$ cat src/rtl/clk_sel_pkg.sv
// Shared definitions for the clock-select controller: FSM states and parameter defaults.
// Combinational only; no latency or backpressure of its own.
package clk_sel_pkg;

    typedef enum logic [1:0] {
        IDLE   = 2'd0,
        CHECK  = 2'd1,
        SETTLE = 2'd2
    } state_t;

    localparam int unsigned SETTLE_CYC_DEF    = 8;
    localparam int unsigned ALIVE_WIN_DEF     = 16;
    localparam bit          AUTO_FAILOVER_DEF = 1'b1;

    // Both the settle and idle counters fit their 1..255 parameter ranges.
    localparam int unsigned CNT_W = 8;

endpackage

$ cat src/rtl/clk_sel_ctrl_if.sv
// Request handshake and status bundle between a requester and the clock-select controller.
// Handshake is req_valid & req_ready on a rising edge; status outputs are level or 1-cycle pulses.
interface clk_sel_ctrl_if;

    logic       req_valid;
    logic       req_sel;
    logic       req_ready;
    logic       sel;
    logic       busy;
    logic       done;
    logic       err;
    logic       failover;
    logic [1:0] alive;

    modport master (
        output req_valid, req_sel,
        input  req_ready, sel, busy, done, err, failover, alive
    );

    modport slave (
        input  req_valid, req_sel,
        output req_ready, sel, busy, done, err, failover, alive
    );

endinterface

$ cat src/rtl/clk_alive_det.sv
// Liveness detector for one source: syncs its divide-by-2 toggle, flags dead after ALIVE_WIN quiet cycles.
// Edge seen 3 cycles after the toggle; alive drops ALIVE_WIN cycles after the last edge; no backpressure.
module clk_alive_det
    import clk_sel_pkg::*;
#(
    parameter int unsigned ALIVE_WIN = ALIVE_WIN_DEF
) (
    input  logic clk,
    input  logic rst_n,
    input  logic tgl_i,
    output logic alive_o
);

    localparam logic [CNT_W-1:0] WIN = CNT_W'(ALIVE_WIN);

    logic [2:0]       sync_q;
    logic [CNT_W-1:0] idle_q;
    logic [CNT_W-1:0] idle_d;
    logic             edge_w;

    // Flops 0/1 resolve metastability; flop 2 holds the previous settled level.
    always_ff @(posedge clk or negedge rst_n) begin
        if (!rst_n) begin
            sync_q <= 3'b000;
        end else begin
            sync_q <= {sync_q[1:0], tgl_i};
        end
    end

    assign edge_w = sync_q[1] ^ sync_q[2];

    always_comb begin
        idle_d = idle_q;
        if (edge_w) begin
            idle_d = '0;
        end else if (idle_q < WIN) begin
            idle_d = idle_q + 1'b1;
        end
    end

    // Starts saturated so a source is only trusted once it has been seen toggling.
    always_ff @(posedge clk or negedge rst_n) begin
        if (!rst_n) begin
            idle_q <= WIN;
        end else begin
            idle_q <= idle_d;
        end
    end

    assign alive_o = (idle_q < WIN);

endmodule

$ cat src/rtl/clk_sel_ctrl.sv
// Clock-select controller: validates and sequences switches of a glitch-free mux select, with auto failover.
// Switch completes SETTLE_CYC+1 edges after handshake; req_ready is low while busy or a failover is pending.
module clk_sel_ctrl
    import clk_sel_pkg::*;
#(
    parameter int unsigned SETTLE_CYC    = SETTLE_CYC_DEF,
    parameter int unsigned ALIVE_WIN     = ALIVE_WIN_DEF,
    parameter bit          AUTO_FAILOVER = AUTO_FAILOVER_DEF
) (
    input  logic          clk,
    input  logic          rst_n,
    input  logic          tgl1,
    input  logic          tgl2,
    clk_sel_ctrl_if.slave bus
);

    localparam logic [CNT_W-1:0] SETTLE_LAST = CNT_W'(SETTLE_CYC - 1);

    logic [1:0] alive_w;
    logic       fo_cond;

    state_t           state_q, state_d;
    logic             sel_q, sel_d;
    logic             tgt_q, tgt_d;
    logic             auto_q, auto_d;
    logic [CNT_W-1:0] cnt_q, cnt_d;
    logic             done_q, done_d;
    logic             err_q, err_d;
    logic             fo_q, fo_d;

    clk_alive_det #(.ALIVE_WIN(ALIVE_WIN)) u_det1 (
        .clk     (clk),
        .rst_n   (rst_n),
        .tgl_i   (tgl1),
        .alive_o (alive_w[0])
    );

    clk_alive_det #(.ALIVE_WIN(ALIVE_WIN)) u_det2 (
        .clk     (clk),
        .rst_n   (rst_n),
        .tgl_i   (tgl2),
        .alive_o (alive_w[1])
    );

    // Only fail over toward a live source; with both dead the current select is held.
    assign fo_cond = AUTO_FAILOVER && !alive_w[sel_q] && alive_w[~sel_q];

    always_comb begin
        state_d = state_q;
        sel_d   = sel_q;
        tgt_d   = tgt_q;
        auto_d  = auto_q;
        cnt_d   = cnt_q;
        done_d  = 1'b0;
        err_d   = 1'b0;
        fo_d    = 1'b0;
        case (state_q)
            IDLE: begin
                if (fo_cond) begin
                    tgt_d   = ~sel_q;
                    auto_d  = 1'b1;
                    state_d = CHECK;
                end else if (bus.req_valid) begin
                    if (bus.req_sel == sel_q) begin
                        done_d = 1'b1;
                    end else begin
                        tgt_d   = bus.req_sel;
                        auto_d  = 1'b0;
                        state_d = CHECK;
                    end
                end
            end
            CHECK: begin
                if (alive_w[tgt_q]) begin
                    sel_d   = tgt_q;
                    cnt_d   = SETTLE_LAST;
                    state_d = SETTLE;
                end else begin
                    err_d   = 1'b1;
                    state_d = IDLE;
                end
            end
            SETTLE: begin
                if (cnt_q == '0) begin
                    state_d = IDLE;
                    if (auto_q) begin
                        fo_d = 1'b1;
                    end else begin
                        done_d = 1'b1;
                    end
                end else begin
                    cnt_d = cnt_q - 1'b1;
                end
            end
            default: begin
                state_d = IDLE;
            end
        endcase
    end

    always_ff @(posedge clk or negedge rst_n) begin
        if (!rst_n) begin
            state_q <= IDLE;
            sel_q   <= 1'b0;
            tgt_q   <= 1'b0;
            auto_q  <= 1'b0;
            cnt_q   <= '0;
            done_q  <= 1'b0;
            err_q   <= 1'b0;
            fo_q    <= 1'b0;
        end else begin
            state_q <= state_d;
            sel_q   <= sel_d;
            tgt_q   <= tgt_d;
            auto_q  <= auto_d;
            cnt_q   <= cnt_d;
            done_q  <= done_d;
            err_q   <= err_d;
            fo_q    <= fo_d;
        end
    end

    assign bus.req_ready = (state_q == IDLE) && !fo_cond;
    assign bus.busy      = (state_q != IDLE);
    assign bus.sel       = sel_q;
    assign bus.done      = done_q;
    assign bus.err       = err_q;
    assign bus.failover  = fo_q;
    assign bus.alive     = alive_w;

endmodule
$ cat src/flat_wrapper.sv
// flat-port wrapper written by rule: the top's interface ports become plain ports
module clk_sel_ctrl_flat import clk_sel_pkg::*;
#(
    parameter int unsigned SETTLE_CYC    = SETTLE_CYC_DEF,
    parameter int unsigned ALIVE_WIN     = ALIVE_WIN_DEF,
    parameter bit          AUTO_FAILOVER = AUTO_FAILOVER_DEF
)
  (clk, rst_n, tgl1, tgl2, bus_req_valid, bus_req_sel, bus_req_ready, bus_sel, bus_busy, bus_done, bus_err, bus_failover, bus_alive);
  clk_sel_ctrl_if bus_i ();
  input  logic clk;
  input  logic rst_n;
  input  logic tgl1;
  input  logic tgl2;
  input wire logic [$bits(bus_i.req_valid)-1:0] bus_req_valid;
  input wire logic [$bits(bus_i.req_sel)-1:0] bus_req_sel;
  output wire logic [$bits(bus_i.req_ready)-1:0] bus_req_ready;
  output wire logic [$bits(bus_i.sel)-1:0] bus_sel;
  output wire logic [$bits(bus_i.busy)-1:0] bus_busy;
  output wire logic [$bits(bus_i.done)-1:0] bus_done;
  output wire logic [$bits(bus_i.err)-1:0] bus_err;
  output wire logic [$bits(bus_i.failover)-1:0] bus_failover;
  output wire logic [$bits(bus_i.alive)-1:0] bus_alive;
  assign bus_i.req_valid = bus_req_valid;
  assign bus_i.req_sel = bus_req_sel;
  assign bus_req_ready = bus_i.req_ready;
  assign bus_sel = bus_i.sel;
  assign bus_busy = bus_i.busy;
  assign bus_done = bus_i.done;
  assign bus_err = bus_i.err;
  assign bus_failover = bus_i.failover;
  assign bus_alive = bus_i.alive;
  clk_sel_ctrl #(.SETTLE_CYC(SETTLE_CYC), .ALIVE_WIN(ALIVE_WIN), .AUTO_FAILOVER(AUTO_FAILOVER)) u_core (.clk(clk), .rst_n(rst_n), .tgl1(tgl1), .tgl2(tgl2), .bus(bus_i));
endmodule
$ cat config.mk
export PLATFORM = ihp-sg13g2
export DESIGN_NAME = clk_sel_ctrl_flat
export DESIGN_NICKNAME = d
export VERILOG_FILES = /design/src/rtl/clk_sel_pkg.sv /design/src/rtl/clk_sel_ctrl_if.sv /design/src/rtl/clk_alive_det.sv /design/src/rtl/clk_sel_ctrl.sv /design/src/flat_wrapper.sv
export SDC_FILE = /design/constraint.sdc
export NUM_CORES = 1
export LEC_CHECK = 0
export ABC_CLOCK_PERIOD_IN_PS = 1200
export BUFFER_PORTS_ARGS = -buffer_cell sg13g2_buf_2
export CORE_ASPECT_RATIO = 0.75
export CORE_MARGIN = 17
export CORE_UTILIZATION = 50
export DETAILED_ROUTE_END_ITERATION = 6
export MAX_ROUTING_LAYER = Metal4
export PLACE_DENSITY = 0.75
export SLEW_MARGIN = 10
export SYNTH_ARGS = -nofsm -noshare
export SYNTH_HDL_FRONTEND = slang
export SYNTH_SLANG_ARGS = --single-unit
$ cat constraint.sdc
create_clock -name clk -period 1.2 [get_ports clk]
set_input_delay 0.24 -clock clk [delete_from_list [all_inputs] [get_ports clk]]
set_output_delay 0.24 -clock clk [all_outputs]
set_load 0.01 [all_outputs]
# Word-level counts from Yosys, hierarchy flattened
# Cells that the tools add are included.
classes:
  add_sub_neg: 3
  order_cmp: 5
  n_eq_ne: 9
  mux: 36
  bitwise: 3
  n_reduce_logical: 15
op_table:
  columns: ["cell", "n"]
  rows:
  - ["two-way mux 8 bit", 6]
  - ["two-way mux 1 bit", 22]
  - ["adder 8 x 1 -> 8 bit, second input constant", 2]
  - ["less-than comparator 8 x 5 -> 1 bit, second input constant", 2]
  - ["case mux 8 bit (2 select lines)", 1]
  - ["two-way mux 2 bit", 5]
  - ["nonzero test 2 bit", 5]
  - ["AND reduction 3 bit", 3]
  - ["logical NOT 8 bit", 1]
  - ["subtractor 8 x 1 -> 8 bit, second input constant", 1]
  - ["less-than comparator 1 x 2 -> 1 bit, second input constant", 3]
  - ["inequality test 2 x 1 -> 1 bit, second input constant", 3]
  - ["inequality test 3 x 2 -> 1 bit, second input constant", 2]
  - ["case mux 2 bit (3 select lines)", 1]
  - ["== test 2 x 1 -> 1 bit, second input constant", 1]
  - ["== test 2 bit, second input constant", 1]
  - ["logical AND 1 bit", 2]
  - ["logical NOT 1 bit", 2]
  - ["logical NOT 2 bit", 1]
  - ["inequality test 2 bit, second input constant", 1]
  - ["case mux 1 bit (2 select lines)", 1]
  - ["AND reduction 2 bit", 1]
  - ["XOR 1 bit", 2]
  - ["== test 1 bit", 1]
  - ["NOT 1 bit", 1]
word_totals:
  reg_bits: 38
  in_bits: 6
  output_inout_bits: 8
  wordCells: 83

# Longest topological paths before layout
# Gate-level depths: netlist of the first run.
depth:
  depth_word: 7
  ltp_mapped: 7
  mapped_depth_nobuf: 6

# Cells and area by module
# A second synthesis of the first run with hierarchy kept.
hier_totals:
  hier_cells: 166
  hier_area_um2: 3158.7
by_module_without_submodules:
  columns: ["mod", "n_inst", "cells_per_inst", "area_each_um2", "seq_area_each_um2"]
  rows:
  - ["clk_alive_det", 2, 40, 849.1, 538.9]
  - ["clk_sel_ctrl", 1, 86, 1460.5, 783.8]

# Worst setup path after synthesis of the first run
# No wires, ideal clock.
synth_path:
  path_type: "register to register"
  startpoint: "register u_core.u_det2.idle_q[6]"
  endpoint: "register u_core.tgt_q"
  setup_time_ns: 0.122
  arrival_time_ns: 0.859
  required_ns: 1.078
  path_slack_ns: 0.219
  path_stages_with_launch: 8
  path_buffers: 1
  synth_period_minus_slack_ns: 0.981
  path_cell_list: "dfrbpq_1 > nor2_2 > nand3_1 > buf_4 > inv_8 > nand2_1 > a221oi_1 > mux2_1"
synth_between:
  elab_chain_len: 7
  word_cells_on_any_way: 11
  classes_between: "1 x order compare; 1 x eq/ne; 5 x mux; 4 x reduce/logical"
synth_lines:
  columns: ["element", "line_no", "rtl"]
  rows:
  - ["start: declaration", "clk_alive_det.sv:17", "logic [CNT_W-1:0] idle_q;"]
  - ["start signal: assignment", "clk_alive_det.sv:46", "idle_q <= idle_d;"]
  - ["less-than comparator 8 x 5 -> 1 bit *", "clk_alive_det.sv:50", "assign alive_o = (idle_q < WIN);"]
  - ["via u_core.u_det2.alive_o", "clk_alive_det.sv:11", "output logic alive_o"]
  - ["two-way mux 1 bit (implied by the code) (2 in series)", "clk_sel_ctrl.sv:46", "assign fo_cond = AUTO_FAILOVER && !alive_w[sel_q] && alive_w[~sel_q];"]
  - ["logical NOT 1 bit", "clk_sel_ctrl.sv:46", null]
  - ["logical AND 1 bit *", "clk_sel_ctrl.sv:46", null]
  - ["inequality test 2 x 1 -> 1 bit (no source line) / nonzero test 2 bit (equally long branches)", null, null]
  - ["AND reduction 3 bit (no source line)", null, null]
  - ["end signal: assignment", "clk_sel_ctrl.sv:114", "tgt_q <= tgt_d;"]
  - ["end: declaration", "clk_sel_ctrl.sv:24", "logic tgt_q, tgt_d;"]
# The timed path passes the listed nets; every way through them passes the cells marked *. The select of a mux whose other input is x is not followed.
# A chain may end at the register's enable or synchronous reset.

# Worst setup path in the final report of the first run
layout_path:
  startpoint: "register u_core.u_det2.idle_q[6]"
  endpoint: "output port bus_req_ready"
layout_between:
  elab_chain_len: 7
  word_cells_on_any_way: 9
  classes_between: "1 x order compare; 4 x mux; 4 x reduce/logical"
layout_lines:
  columns: ["element", "line_no", "rtl"]
  rows:
  - ["less-than comparator 8 x 5 -> 1 bit *", "clk_alive_det.sv:50", null]
  - ["two-way mux 1 bit (implied by the code) (2 in series)", "clk_sel_ctrl.sv:46", null]
  - ["logical NOT 1 bit", "clk_sel_ctrl.sv:46", null]
  - ["logical AND 1 bit *", "clk_sel_ctrl.sv:46", null]
  - ["logical NOT 1 bit *", "clk_sel_ctrl.sv:123", "assign bus.req_ready = (state_q == IDLE) && !fo_cond;"]
  - ["logical AND 1 bit *", "clk_sel_ctrl.sv:123", null]
  - ["end: declaration", "flat_wrapper.sv:16", "output wire logic [$bits(bus_i.req_ready)-1:0] bus_req_ready;"]
# Mark *: on every way between the ends. The rest lies on a longest branch, timed or not. The select of a mux whose other input is x is not followed.

==> impl_metrics.csv, run 1 <==
group,metric,value,unit
status,run_status,"finished, violations left",
status,violations,"setup timing",
layout,final_cell_mix,"dfrbpq_1, buf_1, nor2_1",
power_and_ir_drop,internal_power,2430,uW
drt,drcViolationCount,0,
global_route,grt_use_metal3,9.77,%
synthesis,netlist_instances,163,
global_route,grt_pass1_wl,8.12,mm
sta,tns,-76.9,ps
clock_tree,cts_tree,"done",
sta,fmax,790,MHz
clock_tree,cts_buffer_depth,2,
layout,fin_cells,214,
clock_tree,cts-buffers-inserted,9,
setup_path,r2r-start,"u_core.u_det2.idle_q[6]",
drt,dr.first_iter.drc_count,90,
setup_path,timing.reg2reg.setup_slack,-10,ps
power_and_ir_drop,p_leak,0.161,uW
sta,fin_crit_sh,105,%
layout,final_common_cell,"dfrbpq_1",
synthesis,syn_area_per_cell,19.1,um^2
floorplan,die_x,125,um
floorplan,pin_count,14,
setup_path,cp-start-kind,"register",
drt,ant_nets,0,
layout,nFillCells,278,
layout,fin_area,0.00362,mm^2
clock_tree,clkTransAtPathRegs,40,ps
layout,syn_to_final_growth,16.4,%
setup_path,criticalPathCategory,"register to output pin",
power_and_ir_drop,power_frac_comb,17.0,%
drt,vias,1268,
power_and_ir_drop,swShare,21.7,%
synthesis,synth_area,0.00311,mm^2
sta,drv_fanout,0,
drt,dr.pass1.iters,4,
power_and_ir_drop,p_clk_share,18.0,%
floorplan,initial_core_util,53.3,%
setup_path,critPathCapture,"bus_req_ready",
place,pre_cts_slack,105,ps
place,dp_cells,181,
sta,drv_slew,0,
global_route,metal4_usage,0.184,%
synthesis,yosys_warnings,1,
setup_path,path_max_fanout,2,
setup_path,crit_required,960,ps
place,portBuffers,13,
synthesis,synth-seq-cells,38,
global_route,track_usage,8.17,%
worst_hold_path,hp-class,"input pin to register",
clock_tree,cts-root-buf,"buf_4",
synthesis,synth_area_leaders,"dfrbpq_1, nor2_1, xor2_1",
power_and_ir_drop,p_seq_share,65.1,%
sta,tightest_slew,231,ps
power_and_ir_drop,powerDensity,857,mW/mm^2
global_route,top_usage_layer,"Metal2",
sta,hold_violations,0,
sta,relSlewSlack,90.8,%
synthesis,ys_seq_area_share,59.9,%
drt,vias_per_cell,5.93,
layout,final_layout_size_suffix_gt1_share,17.8,%
floorplan,tap_cells,0,
synthesis,yosys.area.top_type,"dfrbpq_1",
sta,rsz0062_at_grt,"yes",
floorplan,core_area,0.00583,mm^2
clock_tree,hold_buffers,0,
floorplan,die_h,102,um
flow_run,drv_cap,0,
setup_path,end_kind,"output pin",
synthesis,syn_nets,169,
global_route,grt_pass1_vias,1365,
global_route,metal2_usage,14.0,%
sta,fin_worst_skew,6.09,ps
global_route,grt_antenna_before_repair,0,
floorplan,die_area,0.0128,mm^2
drt,wl_per_cell,22.8,um
clock_tree,insertion_delay,230,ps
layout,final_util,62.1,%
synthesis,ys_types,31,
setup_path,r2r_end,"u_core.auto_q",
place,placed_cell_area,0.00326,mm^2
clock_tree,cts_htree_levels,3,
layout,seqCellArea,0.00186,mm^2
global_route,grt_max_degree,9,
sta,fin_ws,-66.0,ps
power_and_ir_drop,irDropWorstVdd,0.00476,V
place,dpl.hpwl,3.34,mm
setup_path,rr_worst_depth,12,
drt,wl,4.88,mm
floorplan,num_rows,17,
sta,fin_crit,1270,ps
clock_tree,clock-sinks,38,
synthesis,synth_top_area_share,59.9,%
layout,nets,220,
setup_path,critPathLaunch,"u_core.u_det2.idle_q[6]",
power_and_ir_drop,power_switching,674,uW
layout,multi_input_area,0.00115,mm^2
sta,setup_viol,2,
layout,diodes,0,
place,place_congestion,0.559,
setup_path,crit_arrival,1030,ps
global_route,overflow,0,
[flip-flops by register name, summed over array words and instances (netlist names), 2 cells and up]
| signal | count |
|---|---|
| u_core.cnt_q | 8 |
| u_core.state_q | 2 |
| u_core.u_det1.idle_q | 8 |
| u_core.u_det1.sync_q | 3 |
| u_core.u_det2.idle_q | 8 |
| u_core.u_det2.sync_q | 3 |
[how the worst min path moves through the flow]
stage / cells after the start / end / slack, ps / from
floorplan: 0 / u_core.u_det1.sync_q[1] / 180 / u_core.u_det1.sync_q[0]
global placement: 0 / u_core.u_det2.sync_q[1] / 190 / u_core.u_det2.sync_q[0]
detailed placement: 0 / u_core.u_det1.sync_q[1] / 190 / u_core.u_det1.sync_q[0]
CTS: 1 / u_core.u_det1.sync_q[0] / 90 / tgl1
global route: 1 / u_core.u_det1.sync_q[0] / 70 / tgl1
finish: 1 / u_core.u_det1.sync_q[0] / 100 / tgl1
[routing by layer]
layer   routed length (um)  part of all wire [%]
Metal2                2480                    51
Metal3                2260                    46
Metal4                 151                   3.1
Metal5                   0                     0
[metrics by stage]
step / power [uW] / hold slack [ps]
3_3_place_gp: 2500 / 185
6_report: 3100 / 103
3_5_place_dp: 2530 / 186
4_1_cts: 3100 / 90.9
2_1_floorplan: 2340 / 184
5_1_grt: 3250 / 67.2
[cell usage after synthesis, drive strengths merged]
cell type  number
dfrbpq         38
nor2           18
inv            12
nand2          12
a21oi          10
o21ai           9
nand3           8
xor2            8
and2            7
xnor2           7
buf             4
nand2b          4
nand3b          4
a22oi           3
mux2            3
nor2b           3
or3             3
and4            2
nor3            2
nor4            2
a21o            1
a221oi          1
and3            1
nand4           1
[power by group through the flow]
stage               Combinational, uW  Clock (uW)  Sequential [uW]
global route                      590         626             2030
floorplan                         341           0             2000
finish                            526         558             2020
detailed placement                493           0             2040
global placement                  476           0             2020
CTS                               509         573             2020
[what timing repair did]
| action | in CTS | in global routing |
|---|---|---|
| setup buffers | 20 | 6 |
| pin swaps | 7 | 6 |
| setup endpoints to repair | 1 | 8 |
| resized for setup | 5 | 4 |
[worst max-delay path, cell delays in order, from the launching register on]
cell,delay [ps]
dfrbpq_1,190
nor2_2,70
nand3_1,80
buf_4,110
buf_8,80
nand3_1,40
o21ai_1,70
nor2_1,70
buf_2,90
[final cells by class]
cell class                      count  share of cell area, %
Sequential cell                    38                   51.5
Multi-Input combinational cell    109                   31.7
Timing Repair Buffer               44                   10.6
Clock buffer                        9                   3.61
Inverter                           12                   2.31
Clock inverter                      2                  0.301
[kinds of logic after synthesis]
logic type      Yosys count  synth area share [%]
buf+inv                  16                  3.85
mux                       3                  1.75
simple gates             67                  20.1
xor+xnor                 15                  7.00
flops                    38                  59.9
compound gates           24                  7.46
(Power assumes the default switching activity.)
==> run 2, diff against run 1 <==
--- a/config.mk
+++ b/config.mk
@@ -13,6 +13,7 @@
 export DETAILED_ROUTE_END_ITERATION = 6
 export MAX_ROUTING_LAYER = Metal4
 export PLACE_DENSITY = 0.75
+export REMOVE_ABC_BUFFERS = 1
 export SLEW_MARGIN = 10
 export SYNTH_ARGS = -nofsm -noshare
 export SYNTH_HDL_FRONTEND = slang
==> run 2 against run 1 <==
Against the previous run: the run still ends with setup timing unresolved; final area is 0.95% lower; critical path depth unchanged; highest routed layer unchanged; setup slack got worse by 0.92 ps; largest cell class unchanged; clock skew about the same; global-route usage down 0.38 points; count of clock-buffer cells in the layout is the same; flip-flop and latch count unchanged; sequential share of layout area up 0.55 points; combinational power up 2%; clock power shrank 1%; power hardly changed.
==> impl_metrics.csv, run 2 (synthesis gave the netlist of run 1 again) <==
group,metric,value,unit
flow_run,drv_cap,0,
clock_tree,hold_buffers,0,
layout,final_layout_size_suffix_gt1_share,20.4,%
clock_tree,cts_htree_levels,3,
sta,tightest_slew,262,ps
sta,fin_worst_skew,5.81,ps
global_route,grt_pass1_wl,7.73,mm
drt,drcViolationCount,0,
global_route,track_usage,7.79,%
floorplan,die_h,102,um
setup_path,end_kind,"output pin",
sta,fmax,789,MHz
drt,vias,1276,
setup_path,criticalPathCategory,"register to output pin",
sta,fin_ws,-66.9,ps
clock_tree,clock-sinks,38,
global_route,grt_pass1_vias,1269,
status,run_status,"finished, violations left",
layout,diodes,0,
floorplan,num_rows,17,
drt,ant_nets,0,
place,pre_cts_slack,123,ps
layout,nets,212,
power_and_ir_drop,p_leak,0.161,uW
worst_hold_path,hp-class,"input pin to register",
layout,reg_top3,"u_core.cnt_q: 8 flops, u_core.u_det1.idle_q: 8 flops, u_core.u_det2.idle_q: 8 flops",
floorplan,pin_count,14,
power_and_ir_drop,powerDensity,865,mW/mm^2
layout,final_common_cell,"dfrbpq_1",
clock_tree,insertion_delay,220,ps
layout,fin_area,0.00359,mm^2
floorplan,die_x,125,um
floorplan,die_area,0.0128,mm^2
setup_path,crit_required,960,ps
global_route,grt_antenna_before_repair,0,
sta,fin_crit_sh,106,%
sta,drv_fanout,0,
drt,dr.pass1.iters,4,
clock_tree,cts-root-buf,"buf_4",
place,portBuffers,13,
clock_tree,cts_buffer_depth,2,
setup_path,crit_arrival,1030,ps
place,placed_cell_area,0.00327,mm^2
layout,syn_to_final_growth,15.3,%
clock_tree,clkTransAtPathRegs,40,ps
sta,rsz0062_at_grt,"yes",
layout,final_cell_mix,"dfrbpq_1, buf_1, nor2_1, buf_2",
place,dpl.hpwl,3.33,mm
floorplan,tap_cells,0,
drt,wl_per_cell,23.1,um
drt,wl,4.76,mm
floorplan,initial_core_util,53.3,%
sta,relSlewSlack,89.6,%
setup_path,cp-start-kind,"register",
sta,drv_slew,0,
sta,fin_crit,1270,ps
clock_tree,cts_tree,"done",
place,place_congestion,0.565,
layout,final_util,61.5,%
drt,vias_per_cell,6.19,
global_route,grt_max_degree,9,
drt,dr.first_iter.drc_count,63,
power_and_ir_drop,power.total,3100,uW
clock_tree,cts-buffers-inserted,9,
sta,timing.hold.ws,101,ps
global_route,overflow,0,
sta,hold_violations,0,
worst_hold_path,holdPathStages,1,
setup_path,rr_worst_depth,9,
sta,setup_viol,1,
status,violations,"setup timing",
power_and_ir_drop,irDropWorstVdd,0.00381,V
floorplan,core_area,0.00583,mm^2
setup_path,path_max_fanout,2,
run 2: changes by cell type in the layout (fill, tap and decap cells not counted):
cell / before / now
buf_8: 1 / 3
buf_1: 26 / 16
nor2_1: 16 / 15
nor2_2: 2 / 3
nor4_1: 0 / 1
buf_4: 12 / 11
dfrbpq_1: 37 / 36
buf_2: 14 / 15
nor4_2: 2 / 1
dfrbpq_2: 1 / 2
inv_2: 0 / 1
inv_1: 12 / 11
run 2: worst paths after layout:
path	start	end	slack, ps
setup / recovery	u_core.u_det2.idle_q[6]	bus_req_ready	-70
hold / removal	tgl2	u_core.u_det2.sync_q[0]	100
setup reg to reg	u_core.u_det2.idle_q[6]	u_core.tgt_q	20
hold reg to reg	u_core.u_det2.sync_q[0]	u_core.u_det2.sync_q[1]	200
max in group asynchronous	rst_n	u_core.u_det2.idle_q[2]	670
min in group asynchronous	rst_n	u_core.u_det1.idle_q[0]	420
run 2: what timing repair did:
item	CTS	global route
setup buffers	11	6
endpoints found under the setup margin	1	7
pin swaps	5	6
resized for setup	6	10
run 2: layout make-up:
type	count	area (um^2)
Fill cell	294	2240
Sequential cell	38	1870
Multi-Input combinational cell	109	1140
Timing Repair Buffer	36	352
Clock buffer	9	131
Inverter	12	85.3
Clock inverter	2	10.9
run 2: metrics by stage:
| step | std cells | TNS (ps) |
|---|---|---|
| finish | 206 | -66.9 |
| CTS | 204 | -121 |
| global placement | 182 | 0 |
| global route | 206 | -381 |
| detailed placement | 182 | 0 |
| floorplan | 159 | 0 |
run 2: layer usage:
metal | wire (um) | global-route usage [%] | share of wire [%] | vias up
Metal5 | 0 | - | 0 | -
Metal3 | 2030 | 8.18 | 43 | 46
Metal4 | 187 | 0 | 3.9 | 0
Metal1 | - | - | - | 663
Metal2 | 2540 | 15.1 | 53 | 567
run 2: where the power goes:
part	internal [uW]	total (uW)	switching (uW)
clock network	279	552	273
logic	243	534	291
registers	1910	2010	106
run 2: worst max-delay path, stage by stage, from the launching register on:
cell and delay (ps):
dfrbpq_2 190, nor2_2 60, nand3_1 70, buf_4 110
inv_8 30, nand2_2 60, o21ai_1 140, nor2_1 60
buf_2 90
